===== src/rtl/fetch_unit.sv =====
// fetch_unit: PC generation, direct-mapped BTB prediction, single-outstanding
// instruction fetch and a fetch queue draining to decode via valid/ready.
module fetch_unit #(
    parameter int unsigned     XLEN       = 32,
    parameter logic [XLEN-1:0] RESET_PC   = 32'h1000,
    parameter logic [XLEN-1:0] EXC_VECTOR = 32'h2000,
    parameter int unsigned     BTB_IDX_W  = 4,
    parameter int unsigned     FQ_DEPTH   = 4
) (
    input  logic            clk_i,
    input  logic            rsn_i,
    input  logic            iret_i,
    input  logic [XLEN-1:0] exc_return_pc_i,
    input  logic            exc_occured_i,
    input  logic            redirect_i,
    input  logic [XLEN-1:0] redirect_pc_i,
    input  logic            upd_valid_i,
    input  logic [XLEN-1:0] upd_pc_i,
    input  logic            upd_taken_i,
    input  logic [XLEN-1:0] upd_target_i,
    output logic            imem_req_o,
    output logic [XLEN-1:0] imem_addr_o,
    input  logic            imem_gnt_i,
    input  logic            imem_rvalid_i,
    input  logic [XLEN-1:0] imem_rdata_i,
    output logic            fq_valid_o,
    input  logic            fq_ready_i,
    output logic [XLEN-1:0] pc_o,
    output logic [XLEN-1:0] instr_o,
    output logic [XLEN-1:0] pred_pc_o,
    output logic            taken_o
);

    localparam int unsigned BTB_N = 1 << BTB_IDX_W;
    localparam int unsigned TAG_W = XLEN - 2 - BTB_IDX_W;
    localparam int unsigned PTR_W = (FQ_DEPTH > 1) ? $clog2(FQ_DEPTH) : 1;
    localparam int unsigned CNT_W = PTR_W + 1;

    // fetch state
    logic [XLEN-1:0] pc_q, pc_d;
    logic            out_q, out_d;
    logic            squash_q, squash_d;
    logic [XLEN-1:0] req_pc_q, req_pc_d;
    logic [XLEN-1:0] req_pred_q, req_pred_d;
    logic            req_taken_q, req_taken_d;

    // branch target buffer
    logic [BTB_N-1:0]                 btb_valid_q, btb_valid_d;
    logic [BTB_N-1:0][1:0]            btb_ctr_q, btb_ctr_d;
    logic [BTB_N-1:0][TAG_W-1:0]      btb_tag_q, btb_tag_d;
    logic [BTB_N-1:0][XLEN-1:0]       btb_tgt_q, btb_tgt_d;

    // fetch queue
    logic [FQ_DEPTH-1:0][XLEN-1:0]    fq_pc_q, fq_pc_d;
    logic [FQ_DEPTH-1:0][XLEN-1:0]    fq_instr_q, fq_instr_d;
    logic [FQ_DEPTH-1:0][XLEN-1:0]    fq_pred_q, fq_pred_d;
    logic [FQ_DEPTH-1:0]              fq_taken_q, fq_taken_d;
    logic [PTR_W-1:0]                 wr_ptr_q, wr_ptr_d;
    logic [PTR_W-1:0]                 rd_ptr_q, rd_ptr_d;
    logic [CNT_W-1:0]                 count_q, count_d;

    // combinational helpers
    logic [BTB_IDX_W-1:0] lk_idx, up_idx;
    logic [TAG_W-1:0]     lk_tag, up_tag;
    logic                 lk_hit, up_hit;
    logic                 pred_taken;
    logic [XLEN-1:0]      pred_next;
    logic                 redirect_any;
    logic                 credit_ok;
    logic                 req_c;
    logic                 rsp_accept;
    logic                 push, pop;
    logic                 unused_upd_lsb;

    assign unused_upd_lsb = ^upd_pc_i[1:0];

    // BTB lookup on the current PC and tag check for the update port
    always_comb begin
        lk_idx     = pc_q[2 +: BTB_IDX_W];
        lk_tag     = pc_q[XLEN-1 -: TAG_W];
        lk_hit     = btb_valid_q[lk_idx] && (btb_tag_q[lk_idx] == lk_tag);
        pred_taken = lk_hit && btb_ctr_q[lk_idx][1];
        pred_next  = pred_taken ? btb_tgt_q[lk_idx] : (pc_q + XLEN'(4));
        up_idx     = upd_pc_i[2 +: BTB_IDX_W];
        up_tag     = upd_pc_i[XLEN-1 -: TAG_W];
        up_hit     = btb_valid_q[up_idx] && (btb_tag_q[up_idx] == up_tag);
    end

    // next-state: redirects, request issue, response capture, queue and BTB update
    always_comb begin
        pc_d        = pc_q;
        out_d       = out_q;
        squash_d    = squash_q;
        req_pc_d    = req_pc_q;
        req_pred_d  = req_pred_q;
        req_taken_d = req_taken_q;
        btb_valid_d = btb_valid_q;
        btb_ctr_d   = btb_ctr_q;
        btb_tag_d   = btb_tag_q;
        btb_tgt_d   = btb_tgt_q;
        fq_pc_d     = fq_pc_q;
        fq_instr_d  = fq_instr_q;
        fq_pred_d   = fq_pred_q;
        fq_taken_d  = fq_taken_q;
        wr_ptr_d    = wr_ptr_q;
        rd_ptr_d    = rd_ptr_q;
        count_d     = count_q;

        redirect_any = iret_i || exc_occured_i || redirect_i;
        credit_ok    = ({1'b0, count_q} + (CNT_W+1)'(out_q)) < (CNT_W+1)'(FQ_DEPTH);
        req_c        = rsn_i && !redirect_any && !out_q && credit_ok;
        rsp_accept   = imem_rvalid_i && out_q;
        push         = rsp_accept && !squash_q && !redirect_any;
        pop          = (count_q != '0) && fq_ready_i;

        // a response ends the outstanding request and clears any pending squash
        if (rsp_accept) begin
            out_d    = 1'b0;
            squash_d = 1'b0;
        end

        if (req_c && imem_gnt_i) begin
            out_d       = 1'b1;
            req_pc_d    = pc_q;
            req_pred_d  = pred_next;
            req_taken_d = pred_taken;
            pc_d        = pred_next;
        end

        if (push) begin
            fq_pc_d[wr_ptr_q]    = req_pc_q;
            fq_instr_d[wr_ptr_q] = imem_rdata_i;
            fq_pred_d[wr_ptr_q]  = req_pred_q;
            fq_taken_d[wr_ptr_q] = req_taken_q;
            wr_ptr_d             = wr_ptr_q + PTR_W'(1);
        end
        if (pop) begin
            rd_ptr_d = rd_ptr_q + PTR_W'(1);
        end
        if (push && !pop) begin
            count_d = count_q + CNT_W'(1);
        end else if (pop && !push) begin
            count_d = count_q - CNT_W'(1);
        end

        // redirect flushes the queue; a request still in flight gets squashed
        if (redirect_any) begin
            if (iret_i) begin
                pc_d = exc_return_pc_i + XLEN'(4);
            end else if (exc_occured_i) begin
                pc_d = EXC_VECTOR;
            end else begin
                pc_d = redirect_pc_i;
            end
            count_d  = '0;
            wr_ptr_d = '0;
            rd_ptr_d = '0;
            squash_d = out_q && !rsp_accept;
        end

        // counter training; allocate only on a taken miss
        if (upd_valid_i) begin
            if (up_hit) begin
                if (upd_taken_i) begin
                    if (btb_ctr_q[up_idx] != 2'b11) begin
                        btb_ctr_d[up_idx] = btb_ctr_q[up_idx] + 2'd1;
                    end
                    btb_tgt_d[up_idx] = upd_target_i;
                end else if (btb_ctr_q[up_idx] != 2'b00) begin
                    btb_ctr_d[up_idx] = btb_ctr_q[up_idx] - 2'd1;
                end
            end else if (upd_taken_i) begin
                btb_valid_d[up_idx] = 1'b1;
                btb_tag_d[up_idx]   = up_tag;
                btb_tgt_d[up_idx]   = upd_target_i;
                btb_ctr_d[up_idx]   = 2'b10;
            end
        end
    end

    // state registers with synchronous active-low reset
    always_ff @(posedge clk_i) begin
        if (!rsn_i) begin
            pc_q        <= RESET_PC;
            out_q       <= 1'b0;
            squash_q    <= 1'b0;
            req_pc_q    <= '0;
            req_pred_q  <= '0;
            req_taken_q <= 1'b0;
            btb_valid_q <= '0;
            btb_ctr_q   <= '0;
            btb_tag_q   <= '0;
            btb_tgt_q   <= '0;
            fq_pc_q     <= '0;
            fq_instr_q  <= '0;
            fq_pred_q   <= '0;
            fq_taken_q  <= '0;
            wr_ptr_q    <= '0;
            rd_ptr_q    <= '0;
            count_q     <= '0;
        end else begin
            pc_q        <= pc_d;
            out_q       <= out_d;
            squash_q    <= squash_d;
            req_pc_q    <= req_pc_d;
            req_pred_q  <= req_pred_d;
            req_taken_q <= req_taken_d;
            btb_valid_q <= btb_valid_d;
            btb_ctr_q   <= btb_ctr_d;
            btb_tag_q   <= btb_tag_d;
            btb_tgt_q   <= btb_tgt_d;
            fq_pc_q     <= fq_pc_d;
            fq_instr_q  <= fq_instr_d;
            fq_pred_q   <= fq_pred_d;
            fq_taken_q  <= fq_taken_d;
            wr_ptr_q    <= wr_ptr_d;
            rd_ptr_q    <= rd_ptr_d;
            count_q     <= count_d;
        end
    end

    assign imem_req_o  = req_c;
    assign imem_addr_o = pc_q;
    assign fq_valid_o  = (count_q != '0);
    assign pc_o        = fq_pc_q[rd_ptr_q];
    assign instr_o     = fq_instr_q[rd_ptr_q];
    assign pred_pc_o   = fq_pred_q[rd_ptr_q];
    assign taken_o     = fq_taken_q[rd_ptr_q];

endmodule

===== config.mk =====
export PLATFORM = asap7
export DESIGN_NAME = fetch_unit
export DESIGN_NICKNAME = d
export VERILOG_FILES = /design/src/rtl/fetch_unit.sv
export SDC_FILE = /design/constraint.sdc
export NUM_CORES = 2
export LEC_CHECK = 0
export BUFFER_PORTS_ARGS = -buffer_cell BUFx2_ASAP7_75t_R
export CAP_MARGIN = 30
export CORE_UTILIZATION = 55
export CORNER = BC
export CTS_CLUSTER_DIAMETER = 20
export CTS_CLUSTER_SIZE = 16
export DETAILED_ROUTE_END_ITERATION = 8
export HOLD_SLACK_MARGIN = 8.0
export PLACE_DENSITY = 0.82
export REMOVE_ABC_BUFFERS = 1
export SKIP_CTS_REPAIR_TIMING = 1
export SLEW_MARGIN = 0
export SYNTH_ARGS = -nofsm -noshare
export SYNTH_HDL_FRONTEND = slang
export SYNTH_SLANG_ARGS = --single-unit

===== constraint.sdc =====
# times in ps, capacitances in fF
create_clock -name clk_i -period 1020 [get_ports clk_i]
set_input_delay 204 -clock clk_i [delete_from_list [all_inputs] [get_ports clk_i]]
set_output_delay 204 -clock clk_i [all_outputs]
set_load 1 [all_outputs]

* After elaboration in Yosys (flattened, before gate mapping) *
Index checks and enable logic that the tools add are counted.

operators by class
  $add $sub $neg = 9
  magnitude comparators = 7
  equality and inequality tests = 4
  mux-type cells = 57
  bitwise logic cells = 6
  reductions and logical operators = 36

operators with widths
  kind                                                                           number
  512-bit bitwise mux                                                            1
  32-bit two-way mux                                                             16
  416-bit bitwise mux                                                            1
  128-bit bitwise mux                                                            3
  26-bit binary-select mux with 4-bit select                                     2
  32-bit binary-select mux with 2-bit select                                     3
  32-bit binary-select mux with 4-bit select                                     1
  32-bit demux with 4-bit select                                                 1
  26-bit demux with 4-bit select                                                 1
  26-bit two-way mux                                                             3
  32-bit by 3-bit adder with 32-bit output (second input constant)               2
  32-bit bitwise mux                                                             2
  32-bit demux with 2-bit select                                                 1
  26-bit equality test                                                           2
  16-bit OR                                                                      2
  16-bit AND                                                                     1
  2-bit binary-select mux with 4-bit select                                      2
  1-bit logical AND                                                              16
  16-bit NOT                                                                     1
  2-bit nonzero test                                                             7
  4-bit by 5-bit less-than comparator with 1-bit output (second input constant)  2
  1-bit binary-select mux with 4-bit select                                      2
  2-bit demux with 4-bit select                                                  1
  1-bit two-way mux                                                              8
  25 further kinds                                                               38

word-level totals
  register bits = 1470
  input bits = 170

* Depth between registers and ports, before layout *
  word-level depth = 9
  gate-level depth with buffers = 17
  mapped depth without buffers = 10

* Worst setup path after synthesis *
No wires, ideal clock.

  path kind = input port to output port
  from = in iret_i
  to = out imem_req_o
  data arrival time = 347.0 ps
  required time = 816.0 ps
  slack = 469.0 ps
  stages on the path = 7
  buffers on the path = 4
  path through = BUFx2 > OR3x1 > BUFx2 > NOR2x1 > AND3x1 > BUFx2 > BUFx2

between the ends
  longest elaborated chain between the ends = 6

RTL lines
  item                            RTL line  source
  start, declared                 12        input logic iret_i,
  1-bit logical OR (2 in a row)   109       redirect_any = iret_i || exc_occured_i || redirect_i;
  1-bit logical NOT               111       req_c = rsn_i && !redirect_any && !out_q && credit_ok;
  1-bit logical AND (3 in a row)  111
  end, declared                   21        output logic imem_req_o,

No other way between the ends.

* Worst setup path after layout *
  from = in upd_pc_i[3]
  to = reg btb_tag_q[88] (netlist bit)

between the ends
  longest elaborated chain between the ends = 6
  elaborated cells on any way between the ends = 14

RTL lines
  item                                        RTL line  source
  start, declared                             18        input logic [XLEN-1:0] upd_pc_i,
  26-bit binary-select mux with 4-bit select  86        up_hit = btb_valid_q[up_idx] && (btb_tag_q[up_idx] == up_tag);
  26-bit two-way mux (not written as such)    86
  26-bit equality test                        86
  1-bit logical AND                           86
  1-bit NOT (no line)                         --
  3-bit AND reduction (no line)               --
  end signal, assigned                        210       btb_tag_q <= btb_tag_d;
  end, declared                               50        logic [BTB_N-1:0][TAG_W-1:0] btb_tag_q, btb_tag_d;

Parallel ways exist; a longest one is shown, timed or not. The select of a mux whose other input is x is not followed.
A chain may end at the register's enable or synchronous reset.

==> results.md <==
* CTS Sinks at 1470
* Achievable frequency at 1240 MHz
* Nets at 9299
* YS warnings at 1
* Area Overhead vs Synth at 2.07%
* Dpl ws at 147 ps
* Slew Viols, Final at 187
* Max-cap viol count at 0
* Unique masters post-synth at 46
* Slew @ Worst Pin at 406 ps
* Via count at 91300
* Starting Density at 55.3%
* Clock latency on the worst-skew pair at 88 ps
* Critical Path AT at 879 ps
* Area share of the largest cell type after synthesis at 36.2%
* CP max FO at 45
* Final ANT Viol Nets at 0
* Ratio of cells with drive above 1 in the final layout at 35.5%
* Max stage delay cell, worst path: NOR2x1
* Std-Cell Rows at 171
* Post-Route WL at 31500 um
* # IOs at 301
* Clk root buf: BUFx16f
* Req. time, crit path at 1095 ps
* Tcrit/Tclk final at 78.8%
* Tot GR Track Use at 15.4%
* Min-Delay Path Class: flip-flop to flip-flop
* Pwr Total at 5.04 mW
* H-tree lvl count at 3
* Clock buffer depth at 3
* Hold_ws at 49.2 ps
* Core area at 2140 sq um
* Power per cell area at 4170 nW/um^2
* Async S/R FF share, synth at 0%
* Post-synth top flop: DFFHQNx1
* Pleak at 850 nW
* Count leader, synth: OA211x2
* Placed cell count at 9443
* Final Util at 56.5%
* Register area share after synthesis at 36.2%
* Outcome: complete, but fails checks
* Antenna cells at 0
* Final worst slack at 216 ps
* Fin Clk Skew at 14.3 ps
* Gpl congestion at 0.618
* Worst Setup Path Type: primary input to flip-flop
* Post-route DRC at 0
* I/O Buffers at 298
* Critical Path Start Type: primary input
* CTS tree: done
* Initial DRC count at 2949
* Max IR drop VDD at 0.00259 V
* Wire per inst at 3.29 um
* Max stage delay on crit path at 91 ps
* RSZ-0062 raised after global routing: false
* Failing checks: max-slew violations
* Hpwl dp at 18400 um
* M4 routed WL at 6040 um
* M2 wire length at 9470 um
* Grt ovf at 0
* Synth Register Bits at 1470
* Die height at 48.4 um
* Avg Inst Size Synth at 0.123 sq um
* Synth area leaders: DFFHQNx1 36%, OA211x2 20%, NAND2x1 11%
* First-pass GRT wire length at 45700 um
* Synthesized instance count at 9615
* Slew Limit Headroom at -26.8%
* Fin. Hold Viols at 0
* Worst-path clk slew at 12 ps
* Delay-heaviest family, CP: simple AND/OR/NAND/NOR gates
* Die area at 2340 sq um
* Non-Filler Instances at 9583
* Final setup vio count at 0
* TritonCTS buffer count at 101
* Crit path cell chain: BUFx2, BUFx3, NOR2x1, OA211x2, AOI21x1, AO21x1, AND5x1, AO31x2, AND5x1, AND4x2, NOR2x1, BUFx10, OA211x2
* Mapped Area at 1180 sq um
* Worst Path Buf+Inv at 3
* Vias in the first global route at 78600
* Crit. End Element: flip-flop
* M3 wire len at 14800 um
* Synth area leader: DFFHQNx1
* Min Clock Period, post-route at 804 ps
* Die width at 48.4 um
* Largest net degree at the start of global routing at 182
* DR vias/cell at 9.53
* Drt first pass iters at 6
* Post-synth top cells: 2016 x OA211x2, 1529 x NAND2x1, 1470 x DFFHQNx1
==> final cells by class <==
| type | instances | area (sq um) |
|---|---|---|
| multi-input combinational | 6189 | 639 |
| sequential | 1470 | 429 |
| tap | 428 | 12.5 |
| inverter | 954 | 41.8 |
| clock buffer | 123 | 44.8 |
| clock inverter | 7 | 2.95 |
| fill | 9937 | 931 |
| timing repair buffer | 412 | 38.1 |
==> worst reg2reg max path, stage by stage, from the launching register on <==
cell      delay, ps
DFFHQNx3         82
BUFx6f           65
BUFx16f          31
OA211x2          96
OR3x1            19
OA211x2          33
AO32x1           32
OR3x1            23
OR4x1            44
OR3x1            97
OR3x1            62
AO33x2           32
==> routing by layer <==
metal	vias to the layer above	share of wire, %	track usage, %
M5	43	3.8	3.78
M3	9120	47	30.8
M6	4	0.12	0.0528
M4	907	19	6.26
M7	-	0.016	0.0260
M1	32500	-	-
M2	48700	30	34.6
==> sequential cells by signal (all words and copies together), names as in the netlist <==
register and flops:
fq_instr_q 128, req_pred_q 32, count_q 3, req_taken_q 1
btb_valid_q 16, btb_tag_q 416, fq_taken_q 4, out_q 1
req_pc_q 32, rd_ptr_q 2, btb_ctr_q 32, btb_tgt_q 512
wr_ptr_q 2, fq_pred_q 128, squash_q 1, imem_addr_o 32
fq_pc_q 128
==> final timing paths <==
path                   start              end  slack, ps  cells past startpoint
max reg2reg   imem_addr_o[2]  imem_addr_o[30]        401                     11
max              upd_pc_i[3]    btb_tag_q[88]        216                     13
min          btb_valid_q[14]  btb_valid_q[14]         49                      2
min reg2reg  btb_valid_q[14]  btb_valid_q[14]         49                      2
==> report_power, final <==
group	leakage [nW]	internal, mW	switching, mW	total, mW
combinational	560	0.287	0.341	0.629
clock	47.7	1.33	0.834	2.17
sequential	243	2.21	0.0265	2.24
==> stage by stage <==
step | TNS (ps) | cell area (sq um)
finish | 0 | 1210
global route | 0 | 1210
CTS | 0 | 1210
detailed placement | 0 | 1160
global placement | 0 | 1160
floorplan | -465413 | 1110
==> placed cells by master, fill, tap and decap left out, types with 58 or more instances in the layout <==
cell	netlist	routed
AND2x2	204	204
AND3x1	144	142
AND4x1	64	63
AO21x1	557	557
BUFx2	955	317
BUFx24	0	92
DFFHQNx1	1470	1464
INVx1	954	948
NAND2x1	1529	1528
NOR2x1	193	193
OA211x2	2016	2016
OA21x2	174	174
OA31x2	64	64
OAI21x1	74	74
OR2x2	77	75
OR3x1	691	676
XNOR2x2	58	58
==> logic make-up (layout without fill, tap and decap cells) <==
family                     after synthesis  count (layout)  synth area share [%]
adders and majority gates                1               1                0.0172
xor gates and xnor gates                78              78                  1.06
AOI/OAI and AO/OA                     3058            3058                  29.6
DFF                                   1470            1470                  36.2
buffers and inverters                 1956            1496                  9.84
and+or+nand+nor                       3052            3052                  23.2
(Power assumes the default switching activity.)
